[src/rtl/cic_decimator.sv]
// cic_decimator: multi-stage CIC decimation filter with runtime-selectable
// power-of-two ratio and gain normalisation by arithmetic shift.
// Optional build macro CIC_DECIMATOR_ROUND_EN: round-half-up before the shift
// and saturate to the output range; when undefined the shift floors and the
// result is simply truncated to DATA_WIDTH bits.
module cic_decimator #(
  parameter int DATA_WIDTH     = 16,
  parameter int NUM_STAGES     = 3,
  parameter int MAX_DECIM_LOG2 = 4,
  parameter int ACC_WIDTH      = 28
) (
  input  logic                         clk,
  input  logic                         rst,
  input  logic                         sync_clr,
  input  logic                         valid_in,
  input  logic signed [DATA_WIDTH-1:0] data_in,
  input  logic [2:0]                   decim_log2,
  output logic                         valid_out,
  output logic signed [DATA_WIDTH-1:0] data_out
);

  // Integrator chain, sample-rate control and ratio of the group in progress
  logic signed [ACC_WIDTH-1:0] integ_q [NUM_STAGES];
  logic [MAX_DECIM_LOG2-1:0]   phase_q;
  logic [2:0]                  ratio_q;
  logic [2:0]                  req_log2;
  logic [2:0]                  eff_log2;
  logic [MAX_DECIM_LOG2:0]     last_phase;
  logic                        evt;

  // Decimated-rate pipeline: index 0 is the launch slot, 1..N follow each comb
  logic [NUM_STAGES:0]         vld_p;
  logic [2:0]                  lg_p   [NUM_STAGES+1];
  logic signed [ACC_WIDTH-1:0] comb_q [NUM_STAGES];
  logic signed [ACC_WIDTH-1:0] dly_q  [NUM_STAGES];
  logic signed [ACC_WIDTH-1:0] comb_in [NUM_STAGES];

  // Gain normalisation: shift by NUM_STAGES*log2(R), optional round/saturate
  function automatic logic signed [DATA_WIDTH-1:0] scale_sample(
    input logic signed [ACC_WIDTH-1:0] v,
    input logic [2:0]                  lg
  );
    int sh;
`ifdef CIC_DECIMATOR_ROUND_EN
    logic signed [ACC_WIDTH:0] ext;
    logic signed [ACC_WIDTH:0] rnd;
    logic signed [ACC_WIDTH:0] smax;
    logic signed [ACC_WIDTH:0] smin;
`endif
    sh = NUM_STAGES * int'(lg);
`ifdef CIC_DECIMATOR_ROUND_EN
    smax = {{(ACC_WIDTH-DATA_WIDTH+2){1'b0}}, {(DATA_WIDTH-1){1'b1}}};
    smin = ~smax;
    ext  = (ACC_WIDTH+1)'(v);
    if (sh > 0) ext = ext + ((ACC_WIDTH+1)'(1) <<< (sh - 1));
    rnd = ext >>> sh;
    if (rnd > smax)      rnd = smax;
    else if (rnd < smin) rnd = smin;
    return rnd[DATA_WIDTH-1:0];
`else
    return DATA_WIDTH'(v >>> sh);
`endif
  endfunction

  // Event detection: the first sample of a group uses the freshly requested ratio
  always_comb begin
    req_log2   = (decim_log2 > 3'(MAX_DECIM_LOG2)) ? 3'(MAX_DECIM_LOG2) : decim_log2;
    eff_log2   = (phase_q == '0) ? req_log2 : ratio_q;
    last_phase = ({{MAX_DECIM_LOG2{1'b0}}, 1'b1} << eff_log2) - 1'b1;
    evt        = valid_in && ({1'b0, phase_q} == last_phase);
  end

  // Comb stage inputs: first comb reads the last integrator, others chain
  always_comb begin
    comb_in[0] = integ_q[NUM_STAGES-1];
    for (int k = 1; k < NUM_STAGES; k++) comb_in[k] = comb_q[k-1];
  end

  // Integrators, phase counter and ratio latch (advance only on valid_in)
  always_ff @(posedge clk) begin
    if (rst || sync_clr) begin
      for (int k = 0; k < NUM_STAGES; k++) integ_q[k] <= '0;
      phase_q <= '0;
      if (rst) ratio_q <= '0;
    end else if (valid_in) begin
      integ_q[0] <= integ_q[0] + ACC_WIDTH'(data_in);
      for (int k = 1; k < NUM_STAGES; k++) integ_q[k] <= integ_q[k] + integ_q[k-1];
      if (phase_q == '0) ratio_q <= req_log2;
      phase_q <= evt ? '0 : phase_q + 1'b1;
    end
  end

  // Launch slot and comb pipeline: advances every cycle, combs update on valid
  always_ff @(posedge clk) begin
    if (rst || sync_clr) begin
      vld_p <= '0;
      for (int k = 0; k <= NUM_STAGES; k++) lg_p[k] <= '0;
      for (int k = 0; k < NUM_STAGES; k++) begin
        comb_q[k] <= '0;
        dly_q[k]  <= '0;
      end
    end else begin
      vld_p[0] <= evt;
      lg_p[0]  <= eff_log2;
      for (int k = 0; k < NUM_STAGES; k++) begin
        vld_p[k+1] <= vld_p[k];
        lg_p[k+1]  <= lg_p[k];
        if (vld_p[k]) begin
          comb_q[k] <= comb_in[k] - dly_q[k];
          dly_q[k]  <= comb_in[k];
        end
      end
    end
  end

  // Output register: strobe for one cycle, hold data between strobes
  always_ff @(posedge clk) begin
    if (rst || sync_clr) begin
      valid_out <= 1'b0;
      data_out  <= '0;
    end else begin
      valid_out <= vld_p[NUM_STAGES];
      if (vld_p[NUM_STAGES]) data_out <= scale_sample(comb_q[NUM_STAGES-1], lg_p[NUM_STAGES]);
    end
  end

endmodule

[config.mk]
export PLATFORM = ihp-sg13g2
export DESIGN_NAME = cic_decimator
export DESIGN_NICKNAME = d
export VERILOG_FILES = /design/src/rtl/cic_decimator.sv
export SDC_FILE = /design/constraint.sdc
export NUM_CORES = 1
export LEC_CHECK = 0
export BUFFER_PORTS_ARGS = -buffer_cell sg13g2_buf_1
export CAP_MARGIN = 20
export CORE_ASPECT_RATIO = 1.25
export CORE_MARGIN = 25
export CORE_UTILIZATION = 35
export CTS_BUF_LIST = sg13g2_buf_8
export DETAILED_ROUTE_END_ITERATION = 16
export PLACE_DENSITY_LB_ADDON = 0.08
export SYNTH_ARGS = -nofsm -noshare
export SYNTH_HDL_FRONTEND = slang
export SYNTH_SLANG_ARGS = --single-unit
[constraint.sdc]
create_clock -name clk -period 5.5 [get_ports clk]
set_input_delay 0.275 -clock clk [delete_from_list [all_inputs] [get_ports clk]]
set_output_delay 0.275 -clock clk [all_outputs]
set_load 0.05 [all_outputs]
Word level (Yosys, flattened, before mapping)
Memories as Yosys holds them, arrays and structs flattened. Cells that the tools add are included.

Register bits: 28. Latch bits: 0. Memory bits (writable): 264. Bits in read-only memories: 0. Input bits: 23. Output and inout port bits: 17. Word-level logic and storage cells: 75. Memories: 4.

Memories: comb_q (depth 3, bits a word 28, rd ports 3, clocked after memory_dff 0, write ports 3, RTL line 34) `logic signed [ACC_WIDTH-1:0] comb_q [NUM_STAGES];`; dly_q (depth 3, bits a word 28, rd ports 3, clocked after memory_dff 0, write ports 3, RTL line 35) `logic signed [ACC_WIDTH-1:0] dly_q [NUM_STAGES];`; integ_q (depth 3, bits a word 28, rd ports 3, clocked after memory_dff 0, write ports 3, RTL line 23) `logic signed [ACC_WIDTH-1:0] integ_q [NUM_STAGES];`; lg_p (depth 4, bits a word 3, rd ports 4, clocked after memory_dff 0, write ports 4, RTL line 33) `logic [2:0] lg_p [NUM_STAGES+1];`.

Add/subtract/negate cells: 8. Multipliers: 1. Divide/modulo/power cells: 0. Magnitude comparators: 1. Equality and inequality tests: 2. Shift-type cells: 2. Mux-type cells: 34. Bitwise gates (word level): 13. Reduce and logical (&&, ||, !) cells: 5.

Operators with widths (count): 28-bit 2-to-1 mux (9); 28-bit subtractor (3); 28-bit adder (2); 28-bit by 16-bit adder with 28-bit output (1); 28-bit by 5-bit >>> shifter with 16-bit output (1); 3-bit 2-to-1 mux (9); 1-bit 2-to-1 mux (15); 1-bit bitwise OR (13); 4-bit by 5-bit equality test with 1-bit output (1); 2-bit by 3-bit multiplier with 5-bit output, first input constant (1); 1-bit by 3-bit left shift with 5-bit output, first input constant (1); 5-bit by 1-bit subtractor with 5-bit output, second input constant (1); 4-bit by 1-bit adder with 4-bit output, second input constant (1); 4-bit zero test (1); 4-bit 2-to-1 mux (1); 3-bit greater-than comparator, second input constant (1); 2-bit inequality test, second input constant (1); 2-bit AND reduction (1); 2-bit nonzero test (1); 1-bit logical AND (1); 1-bit logical OR (1).

Depth between registers and ports, before layout
Gate-level depths: netlist (run 1).

Word-level depth: 8. Gate-level depth with buffers: 20. Mapped depth without buffers: 15.

Worst setup path after synthesis (run 1)
Ideal clock, no wire load.

Path kind: flip-flop to flip-flop. Start point: memory comb_q[1][11], in the netlist comb_q[0][39]. End point: memory comb_q[2][27], in the netlist comb_q[0][83]. Library setup time: 129 ps. Data arrival time: 2282 ps. Required time: 5371 ps. Setup slack: 3089 ps. Stages on the path, launching flop included: 20. Path buffers: 4. Period minus slack after synthesis: 2411 ps. Cell sequence: dfrbpq_1 > buf_2 > xnor2_1 > and4_1 > buf_2 > nor2b_1 > a221oi_1 > buf_2 > and2_1 > buf_1 > a221oi_1 > o21ai_1 > nand4_1 > a221oi_1 > nor4_1 > o21ai_1 > a21oi_1 > o21ai_1 > mux2_1 > nor3_1.

RTL lines (RTL line): start: declaration (34).

==> summary.txt, run 1 <==
Outcome
  • Status: completed

Worst setup path
  • Worst path required time: 5.68 ns
  • Critical Path Most Common Cell: o21ai_1
  • CP startpoint: dly_q[0][56]$_SDFFCE_PN0P_
  • Crit Path Max Fanout: 8
  • CP Class: reg -> reg
  • CP peak stage delay: 0.60 ns
  • CP top delay family: compound AO/OA/AOI/OAI gates
  • Buffers and inverters on the worst path: 0
  • Worst-path cell chain: nor2b_2 > a221oi_1 > o21ai_1 > a21oi_1 > nor4_1 > a221oi_1 > o21ai_1 > nand4_1 > a221oi_1 > nor4_1 > o21ai_1 > a21oi_1 > o21ai_1 > mux2_1 > nor3_1
  • Worst r2r src: dly_q[0][56]$_SDFFCE_PN0P_
  • Endpoint class of the critical path: flop
  • Critical Path Source Type: flop
  • Reg2Reg Setup Slack: 2.37 ns
  • Critical path's slowest cell: nor4_1
  • Critical Path AT: 3.32 ns

Logic synthesis
  • Top_reg_cell synth: dfrbpq_1
  • Synthesized area per cell: 13.6 um^2
  • Synth top area share: 36.9%
  • Seq/Total Area, Yosys: a little under two fifths
  • Synth warn: 1
  • FF+latch count, synth: 292
  • Mapped Area: 38,800 um^2
  • Cell accounting for the most synthesized area: dfrbpq_1
  • Top post-synthesis cells by area: dfrbpq_1, xnor2_1, nor2_1
  • Synth unique cells: 41
  • Gate Count Post-Synth: ~2,900

Layout
  • Fill count: 7,242
  • Nets: approximately 3,000
  • Seq. cell area: 14,300 um^2
  • Commonest non-fill, non-tap cell in the layout: nor2_1
  • Fin area: 40,700 um^2
  • Multi-input logic area: between 20,000 and 25,000 um^2
  • Ant diodes: 0
  • Area growth, synth to finish: 4.92%
  • Most frequent cells in the layout: nor2_1, nand2_1, dfrbpq_1, tiehi, a21oi_1
  • Finished Layout Cells: 3,067
  • Share of post-route cells with drive strength above 1: under 10%

Routing
  • Metal3 wire len: 26,000 um
  • Vias/cell: 5.71
  • Metal2 Routed Length: 39,700 um
  • Routed WL per cell: 21.9 um
  • Wire length after detailed routing: 67,300 um
  • Vias: 17,500
  • DR DRC count: 0
  • Initial DRC Count: 942
  • DR WL Metal4: 1620 um
  • Remaining antenna violation count: 0
  • Pre-antenna DRT Iters: 5

Min path
  • Hold Crit Class: in -> reg
  • Hold wc startpoint: rst

Die
  • Initial core utilization: 35.3%
  • Die Y: 422 um
  • Die Wd: 348 um
  • Tapcells: 0
  • Total core area: 110,000 um^2
  • Row Count: 98
  • I/O pins: 40
  • DIE AREA: roughly 150,000 um^2

Clock tree
  • Root buffer cell: buf_8
  • Cts hold-fix bufs: 0
  • Cts repair resizes: 0
  • CTS buffer count: 46
  • Clk Latency, worst-skew pair: 0.32 ns
  • Reg clk slew, reported paths: 0.03 ns
  • Post-CTS Setup Bufs: 0
  • Max clock buf depth: 3
  • H-tree Lvls: 3
  • CTS tree: done
  • Clock Sinks: about 300

Timing
  • FMAX: 319 MHz
  • Final setup fails: 0
  • Final worst slack: between 2 and 2.5 ns
  • Max-fanout violation count: 0
  • Clk_skew: 0.0129 ns
  • Fin Setup TNS: 0 ns
  • Slew Viols, Final: 0
  • Worst slew margin: ~70%
  • RSZ-0062 raised after global routing: false
  • Post-route clock period utilization: 57.0%
  • Least-Margin Pin Slew: 0.714 ns
  • Period minus WS final: roughly 3.1 ns
  • Hold Fails Final Rpt: 0

Pwr
  • Leakage power: 4420 nW
  • Overall power: 4.30 mW
  • Pwr/cell area: 106 nW/um^2
  • VDD IR max: 2.65 mV

Global route
  • GRT Residual Overflow: 0
  • Pin count of the biggest net entering global routing: 9
  • Initial antenna violation count: 0
  • GR Util All Layers: about 6.0%
  • First-pass GRT wire length: 109,000 um
  • Vias in the first global route: 17,200

Placement
  • GPL Wtd Cong: 0.470
  • DP Worst Slack: 2.31 ns
  • Placed cell count: approximately 3,000
  • Post-DP Area: just under 40,000 um^2
  • Half-perimeter wire length after placement: 52,500 um
  • IO Port Bufs: 39

Run
  • Max_cap viols: 0
path summary, 6_finish.rpt:
check,to,cells after the start
worst max-delay path,comb_q[0][83]$_SDFFCE_PN0P_,15
worst min-delay path,ratio_q[1]$_SDFFCE_PP0P_,2
worst max register to register,comb_q[0][83]$_SDFFCE_PN0P_,15
worst min register to register,lg_p[0][5]$_SDFF_PP0_,1
worst reg2reg max path: cells and delay by family, from the launching register on:
| kind | cells | stage delay (ns) |
|---|---|---|
| simple gates | 5 | 1.13 |
| compound gates | 9 | 1.47 |
| mux | 1 | 0.20 |
| flops | 1 | 0.20 |
Yosys cell counts, types with 33 or more instances:
cell,number
nor2_1,355
nand2b_1,123
xor2_1,99
buf_1,302
o21ai_1,183
xnor2_1,191
a221oi_1,33
nand3_1,45
nor3_1,72
and2_1,61
nand2_1,344
inv_1,99
dfrbpq_1,292
nor2b_1,99
a21oi_1,275
stage by stage:
stage	util [%]	hold slack, ns
after floorplan	-	0.244
after global placement	35.9	0.246
after detailed placement	35.9	0.247
after CTS	37.0	0.0983
after global routing	37.0	0.101
final	37.0	0.168
cell families (layout without fill, tap and decap cells):
kind of cell / Yosys count / after routing / synth area share [%]
and+or+nand+nor: 1223 / 1223 / 26.2
DFF: 292 / 292 / 36.9
muxes: 47 / 47 / 3.17
xor gates and xnor gates: 290 / 290 / 10.8
AOI/OAI and AO/OA: 552 / 552 / 13.8
buffers and inverters: 455 / 371 / 9.05
other: 1 / 292 / 0.0187
cell type report:
class / count / area share, %
flip-flops and latches: 292 / 35.1
multi-input cells: 2112 / 51.5
tie cells: 292 / 5.21
repair buffers: 217 / 3.87
inverters: 102 / 1.38
clock buffers: 49 / 2.84
clock inverters: 3 / 0.0446
where the power goes:
group	internal [mW]	switching (mW)	total (mW)
Sequential	2.89	0.0128	2.90
Combinational	0.0578	0.111	0.169
Clock	0.659	0.570	1.23
Total	3.61	0.693	4.30
per-layer routing:
| layer | vias up | share of wire (%) | track usage (%) |
|---|---|---|---|
| Metal1 | 9647 | - | - |
| Metal5 | - | 0 | 0 |
| Metal3 | 246 | 39 | 8.60 |
| Metal2 | 7608 | 59 | 16.2 |
| Metal4 | 0 | 2.4 | 0.0546 |
flip-flops by register name (all words and copies together), names as in the netlist:
register and flops:
comb_q 84, dly_q 84, integ_q 84, data_out 16, lg_p 12, phase_q 4
vld_p 4, ratio_q 3, valid_out 1
(Power assumes the default switching activity.)
==> run 2: changes to the inputs <==
==> constraint.sdc (replaced) <==
create_clock -name clk -period 2.8 [get_ports clk]
set_input_delay 0.14 -clock clk [delete_from_list [all_inputs] [get_ports clk]]
set_output_delay 0.14 -clock clk [all_outputs]
set_load 0.05 [all_outputs]
==> run 2 against run 1 <==
Against the previous run:
- clock skew decreased by 0.0027 ns
- core utilization increased by 0.59 points
- register-to-register slack got worse by 2.2 ns
- non-clock buffer count increased by 71
- combinational power increased by 100%
==> summary.txt, run 2 (synthesis results as in run 1) <==
Routing
  • Wire length after detailed routing: 69,100 um (+2.7%)
  • Metal3 wire len: 26,100 um (+0.57%)
  • Pre-antenna DRT Iters: 4 (-1)
  • Vias: 17,600 (+0.84%)
  • Initial DRC Count: 884 (-6.2%)
  • Vias/cell: 5.62 (-1.4%)
  • DR DRC count: 0 (unchanged)
  • Routed WL per cell: 22.0 um (+0.34%)
  • Remaining antenna violation count: 0 (unchanged)
  • Metal2 Routed Length: 41,300 um (+4.1%)
  • DR WL Metal4: 1640 um (+0.68%)

Global route
  • Vias in the first global route: 17,500 (+1.7%)
  • GRT Residual Overflow: 0 (unchanged)
  • Initial antenna violation count: 0 (unchanged)
  • GR Util All Layers: 6.12% (+0.098 points)
  • First-pass GRT wire length: 110,000 um (+1.5%)
  • Pin count of the biggest net entering global routing: 9 (unchanged)

Placement
  • Half-perimeter wire length after placement: 54,100 um (+2.9%)
  • GPL Wtd Cong: 0.456 (-2.9%)
  • Placed cell count: 3,059 (+1.5%)
  • DP Worst Slack: -0.0406 ns (-2.35 ns)
  • IO Port Bufs: 39 (unchanged)
  • Post-DP Area: 39,900 um^2 (+0.84%)

Layout
  • Utilization after layout: 37.6% (+0.59 points)
  • Ant diodes: 0 (unchanged)
  • Share of post-route cells with drive strength above 1: 3.00% (+0.78 points)
  • Fill count: 7,226 (-0.22%)
  • Finished Layout Cells: 3,138 (+2.3%)
  • Nets: 3,157 (+2.3%)
  • Commonest non-fill, non-tap cell in the layout: nor2_1
  • Most frequent cells in the layout: nor2_1, nand2_1, tiehi
  • Area growth, synth to finish: 6.60%
  • Top Registers: comb_q: 84 flops, dly_q: 84 flops, integ_q: 84 flops
  • Fin area: 41,400 um^2 (+1.6%)

Die
  • Row Count: 98 (unchanged)
  • Die Y: 422 um (unchanged)
  • I/O pins: 40 (unchanged)
  • Die Wd: 348 um (unchanged)
  • Initial core utilization: 35.3% (unchanged)
  • DIE AREA: 147,000 um^2 (unchanged)
  • Total core area: 110,000 um^2 (unchanged)
  • Tapcells: 0 (unchanged)

Clock tree
  • Root buffer cell: buf_8
  • Max clock buf depth: 3 (unchanged)
  • Clk Latency, worst-skew pair: 0.32 ns (about the same)
  • CTS tree: done
  • Clock Sinks: 292 (unchanged)
  • Reg clk slew, reported paths: 0.04 ns (about the same)
  • CTS buffer count: 46 (unchanged)
  • H-tree Lvls: 3 (unchanged)

Timing
  • Least-Margin Pin Slew: 0.435 ns (-0.279 ns)
  • WHS: 0.0993 ns (-0.0688 ns)
  • Worst slew margin: 82.6% (+11 points)
  • Hold Fails Final Rpt: 0 (unchanged)
  • Max-fanout violation count: 0 (unchanged)
  • Clk_skew: 0.0103 ns (-0.00266 ns)
  • Period minus WS final: 2.66 ns (-0.474 ns)
  • Slew Viols, Final: 0 (unchanged)
  • Final setup fails: 0 (unchanged)
  • FMAX: 376 MHz (+18%)
  • Post-route clock period utilization: 95.0% (+38 points)
  • RSZ-0062 raised after global routing: true
  • Final worst slack: 0.141 ns (-2.23 ns)

Worst setup path
  • Endpoint class of the critical path: flop
  • Critical Path AT: 2.84 ns (-0.48 ns)
  • Crit Path Max Fanout: 7 (-1)
  • Worst-path cell chain: nor2b_2 > a221oi_1 > o21ai_1 > a21oi_1 > nor4_2 > buf_4 > buf_1 > nand4_1 > and4_2 > a21o_1 > a221oi_1 > nor4_2 > o21ai_1 > a21oi_1 > o21ai_1 > buf_1 > xnor2_1 > a21oi_1
  • CP peak stage delay: 0.23 ns (-0.37 ns)
  • CP Class: reg -> reg
  • Critical path's slowest cell: o21ai_1
  • Worst path required time: 2.98 ns (-2.70 ns)
  • Critical Path Source Type: flop

Run
  • Max_cap viols: 0 (unchanged)

Pwr
  • Pwr/cell area: 205 nW/um^2 (+93%)
  • VDD IR max: 5.86 mV (+120%)
  • Leakage power: 4390 nW (-0.66%)

Min path
  • Hold Crit Class: in -> reg

Outcome
  • Status: completed
## run 2: cell count changes in the layout (fill, tap and decap cells not counted), moves of 2 or more
cell | before | now
buf_1 | 217 | 273
buf_2 | 0 | 10
buf_4 | 0 | 3
dfrbpq_1 | 292 | 288
dfrbpq_2 | 0 | 4
nor3_1 | 72 | 70
nor3_2 | 2 | 4
nor4_1 | 24 | 20
nor4_2 | 4 | 8
## run 2: path summary, 6_finish.rpt
| kind | from | endpoint | slack (ns) | cells after the start |
|---|---|---|---|---|
| setup reg to reg | dly_q[0][56]$_SDFFCE_PN0P_ | comb_q[0][82]$_SDFFCE_PN0P_ | 0.14 | 18 |
| setup / recovery | dly_q[0][56]$_SDFFCE_PN0P_ | comb_q[0][82]$_SDFFCE_PN0P_ | 0.14 | 18 |
| hold reg to reg | lg_p[0][1]$_SDFF_PP0_ | lg_p[0][4]$_SDFF_PP0_ | 0.25 | 1 |
| hold / removal | data_in[0] | integ_q[0][0]$_SDFFCE_PN0P_ | 0.1 | 4 |
## run 2: worst max-delay path, delay by kind of cell (launching register included)
| family | cells | cell delay [ns] |
|---|---|---|
| compound gates | 9 | 1.22 |
| simple gates | 5 | 0.66 |
| buf+inv | 3 | 0.36 |
| flops | 1 | 0.20 |
| xor+xnor | 1 | 0.10 |
## run 2: per-layer routing
layer,share of wire [%],up-vias,GRT usage (%)
Metal3,38,254,8.48
Metal1,-,9797,-
Metal4,2.4,2,0.0546
Metal2,60,7595,16.8
Metal5,0.0029,-,0
## run 2: through the flow
stage | total power, mW | setup TNS [ns]
final | 8.46 | 0
after global routing | 8.76 | -0.212
after CTS | 8.55 | 0
after detailed placement | 6.10 | -0.0697
after global placement | 6.09 | 0
after floorplan | 6.02 | 0
## run 2: what timing repair did
action	in CTS	in global routing
endpoints found under the setup margin	2	26
resized for setup	1	12
hold buffers	1	0
hold endpoints to repair	3	0
pin swaps	0	31
setup buffers	0	26
## run 2: final cells by class
class	instances	area (um^2)	share of cell area (%)
tie cells	292	2120	5.12
flip-flops and latches	292	14300	34.6
multi-input cells	2112	21000	50.9
clock buffers	49	1160	2.79
inverters	102	561	1.36
repair buffers	288	2160	5.21
clock inverters	3	18.1	0.0439
## run 2: where the power goes
part           internal [mW]  switching (mW)
Sequential              5.68          0.0257
Combinational          0.120           0.222
Clock                   1.29            1.12
==> run 3: changes to the inputs <==
--- a/config.mk
+++ b/config.mk
@@ -5,6 +5,7 @@
 export SDC_FILE = /design/constraint.sdc
 export NUM_CORES = 1
 export LEC_CHECK = 0
+export ABC_AREA = 1
 export BUFFER_PORTS_ARGS = -buffer_cell sg13g2_buf_1
 export CAP_MARGIN = 20
 export CORE_ASPECT_RATIO = 1.25
@@ -12,6 +13,7 @@
 export CORE_UTILIZATION = 35
 export CTS_BUF_LIST = sg13g2_buf_8
 export DETAILED_ROUTE_END_ITERATION = 16
+export GPL_ROUTABILITY_DRIVEN = 1
 export PLACE_DENSITY_LB_ADDON = 0.08
 export SYNTH_ARGS = -nofsm -noshare
 export SYNTH_HDL_FRONTEND = slang
==> run 3 against run 2 <==
Against the previous run:
- hold slack got worse by 0.034 ns
- flip-flop and latch count unchanged
- critical path depth grew 11
- total power decreased by 0.65%
- routed wire length is 12% lower
- clock-buffer cell count is the same
- non-clock buffer count decreased by 137
- largest cell class unchanged
- largest power group unchanged
==> summary.txt, run 3 <==
Clock tree
  • Clock Sinks: 292 (unchanged)
  • H-tree Lvls: 3 (unchanged)
  • CTS buffer count: 46 (unchanged)
  • Clk Latency, worst-skew pair: 0.32 ns (about the same)
  • Cts hold-fix bufs: 0 (-1)
  • Root buffer cell: buf_8
  • Max clock buf depth: 3 (unchanged)
  • CTS tree: done
  • Post-CTS Setup Bufs: 0 (unchanged)
  • Cts repair resizes: 0 (-1)
  • Reg clk slew, reported paths: 0.03 ns (about the same)

Global route
  • Metal3 Resource Use GR: 8.30% (-0.18 points)
  • Vias in the first global route: 16,600 (-5.4%)
  • Metal2 Usage GRT: 15.9% (-0.92 points)
  • GR Util All Layers: 5.88% (-0.24 points)
  • Most Crowded Layer GR: Metal2
  • Initial antenna violation count: 0 (unchanged)
  • Pin count of the biggest net entering global routing: 9 (unchanged)
  • First-pass GRT wire length: 99,100 um (-10%)
  • GR Metal4 Demand/Resource: 0.0836% (+0.029 points)
  • GRT Residual Overflow: 0 (unchanged)

Logic synthesis
  • Seq/Total Area, Yosys: 40.1% (+3.3 points)
  • Synth warn: 1 (unchanged)
  • Synth top area share: 40.1% (+3.3 points)
  • Cell accounting for the most synthesized area: dfrbpq_1
  • Top cells by instance count after synthesis: nand2_1, o21ai_1, inv_1
  • Synthesized area per cell: 12.6 um^2 (-7.5%)
  • Mapped Area: 35,600 um^2 (-8.2%)
  • Top_reg_cell synth: dfrbpq_1
  • Count leader, synth: nand2_1
  • FF+latch count, synth: 292 (unchanged)
  • Synth unique cells: 32 (-22%)
  • Top post-synthesis cells by area: dfrbpq_1, nand2_1, o21ai_1
  • Gate Count Post-Synth: 2,838 (-0.77%)

Placement
  • IO Port Bufs: 39 (unchanged)
  • GPL Wtd Cong: 0.474 (+3.9%)
  • DP Worst Slack: 0.492 ns (+0.533 ns)
  • Post-DP Area: 37,300 um^2 (-6.4%)
  • Placed cell count: 3,131 (+2.4%)
  • Half-perimeter wire length after placement: 48,800 um (-9.8%)

Worst setup path
  • Critical Path Most Common Cell: nand2_1
  • Worst path required time: 3.00 ns (+0.02 ns)
  • Reg2Reg Setup Slack: 0.49 ns (+0.35 ns)
  • Critical Path Source Type: flop
  • Crit Path Max Fanout: 4 (-3)
  • CP Class: reg -> reg
  • Critical path's slowest cell: dfrbpq_1
  • Endpoint class of the critical path: flop
  • Critical Path AT: 2.50 ns (-0.34 ns)
  • CP peak stage delay: 0.21 ns (-0.02 ns)

Layout
  • Seq. cell area: 14,300 um^2 (about the same)
  • Top Registers: comb_q: 84 flops, dly_q: 84 flops, integ_q: 84 flops
  • Utilization after layout: 38.5% (+0.87 points)
  • Fill count: 6,658 (-7.9%)
  • Nets: 3,202 (+1.4%)
  • Share of post-route cells with drive strength above 1: 6.19% (+3.2 points)
  • Most frequent cells in the layout: nand2_1, o21ai_1, inv_1
  • Area growth, synth to finish: 7.97%
  • Fin area: 38,500 um^2 (-7.0%)
  • Finished Layout Cells: 3,183 (+1.4%)
  • Multi-input logic area: 17,600 um^2 (-16%)
  • Commonest non-fill, non-tap cell in the layout: nand2_1
  • Ant diodes: 0 (unchanged)

Die
  • Row Count: 93 (-5.1%)
  • Die Wd: 335 um (-3.6%)
  • Total core area: 100,000 um^2 (-9.1%)
  • Die Y: 407 um (-3.7%)
  • I/O pins: 40 (unchanged)
  • DIE AREA: 136,000 um^2 (-7.1%)
  • Tapcells: 0 (unchanged)
  • Initial core utilization: 35.6% (+0.36 points)

Routing
  • Pre-antenna DRT Iters: 5 (+1)
  • DR DRC count: 0 (unchanged)
  • Wire length after detailed routing: 60,600 um (-12%)
  • Remaining antenna violation count: 0 (unchanged)
  • Vias/cell: 5.36 (-4.7%)
  • Initial DRC Count: 766 (-13%)
  • Routed WL per cell: 19.0 um (-13%)
  • Vias: 17,100 (-3.4%)

Timing
  • Fin Setup TNS: 0 ns (unchanged)
  • WHS: 0.0649 ns (-0.0345 ns)
  • RSZ-0062 raised after global routing: false
  • Post-route clock period utilization: 82.3% (-13 points)
  • Period minus WS final: 2.31 ns (-0.354 ns)
  • Final worst slack: 0.495 ns (+0.354 ns)
  • Least-Margin Pin Slew: 0.372 ns (-0.0626 ns)
  • Final setup fails: 0 (unchanged)
  • Hold Fails Final Rpt: 0 (unchanged)
  • Worst slew margin: 85.1% (+2.5 points)
  • Max-fanout violation count: 0 (unchanged)
  • Clk_skew: 0.0137 ns (+0.00341 ns)
  • FMAX: 434 MHz (+15%)
  • Slew Viols, Final: 0 (unchanged)

Pwr
  • VDD IR max: 11.5 mV (+96%)
  • Overall power: 8.41 mW (-0.65%)
  • Leakage power: 3940 nW (-10%)
  • Pwr/cell area: 218 nW/um^2 (+6.8%)

Outcome
  • Status: completed

Run
  • Max_cap viols: 0 (unchanged)

Min path
  • Hold Crit Class: in -> reg
run 3: changes by cell type after synthesis, moves of 93 or more:
cell / before / now
xnor2_1: 191 / 44
nand2_1: 344 / 572
o21ai_1: 183 / 408
buf_1: 302 / 120
nand2_2: 0 / 105
inv_1: 99 / 374
a21oi_1: 275 / 182
run 3: final timing paths:
kind                                    start                            to  depth (start not counted)
setup / recovery  integ_q[0][0]$_SDFFCE_PN0P_  integ_q[0][55]$_SDFFCE_PN0P_                         29
setup reg to reg  integ_q[0][0]$_SDFFCE_PN0P_  integ_q[0][55]$_SDFFCE_PN0P_                         29
hold reg to reg         lg_p[0][8]$_SDFF_PP0_        lg_p[0][11]$_SDFF_PP0_                          1
hold / removal                            rst      ratio_q[1]$_SDFFCE_PP0P_                          4
run 3: layer usage:
| layer | vias to the layer above | wire, um |
|---|---|---|
| Metal5 | - | 0 |
| Metal3 | 254 | 23100 |
| Metal4 | 0 | 1540 |
| Metal2 | 7220 | 36000 |
| Metal1 | 9578 | - |
run 3: logic make-up after synthesis:
family	synth area share, %
simple gates	29.1
compound gates	16.4
buf+inv	10.4
flops	40.1
xor+xnor	3.38
mux	0.509
other cells	0.0204
run 3: worst max-delay path, delay by kind of cell, from the launching register on:
kind | cells | cell delay [ns]
DFF | 1 | 0.21
and+or+nand+nor | 27 | 1.83
AOI/OAI and AO/OA | 1 | 0.07
buffers and inverters | 1 | 0.06
run 3: cell type report:
class,count,area share [%]
multi-input cells,2007,45.8
flip-flops and latches,292,37.2
inverters,389,5.57
tie cells,292,5.51
clock buffers,49,3.00
repair buffers,151,2.89
clock inverters,3,0.0472
run 3: report_power, final:
part           internal (mW)  total [mW]  switching, mW
sequential              5.68        5.70         0.0198
combinational         0.0917       0.315          0.223
clock                   1.29        2.40           1.10
total                   7.06        8.41           1.34
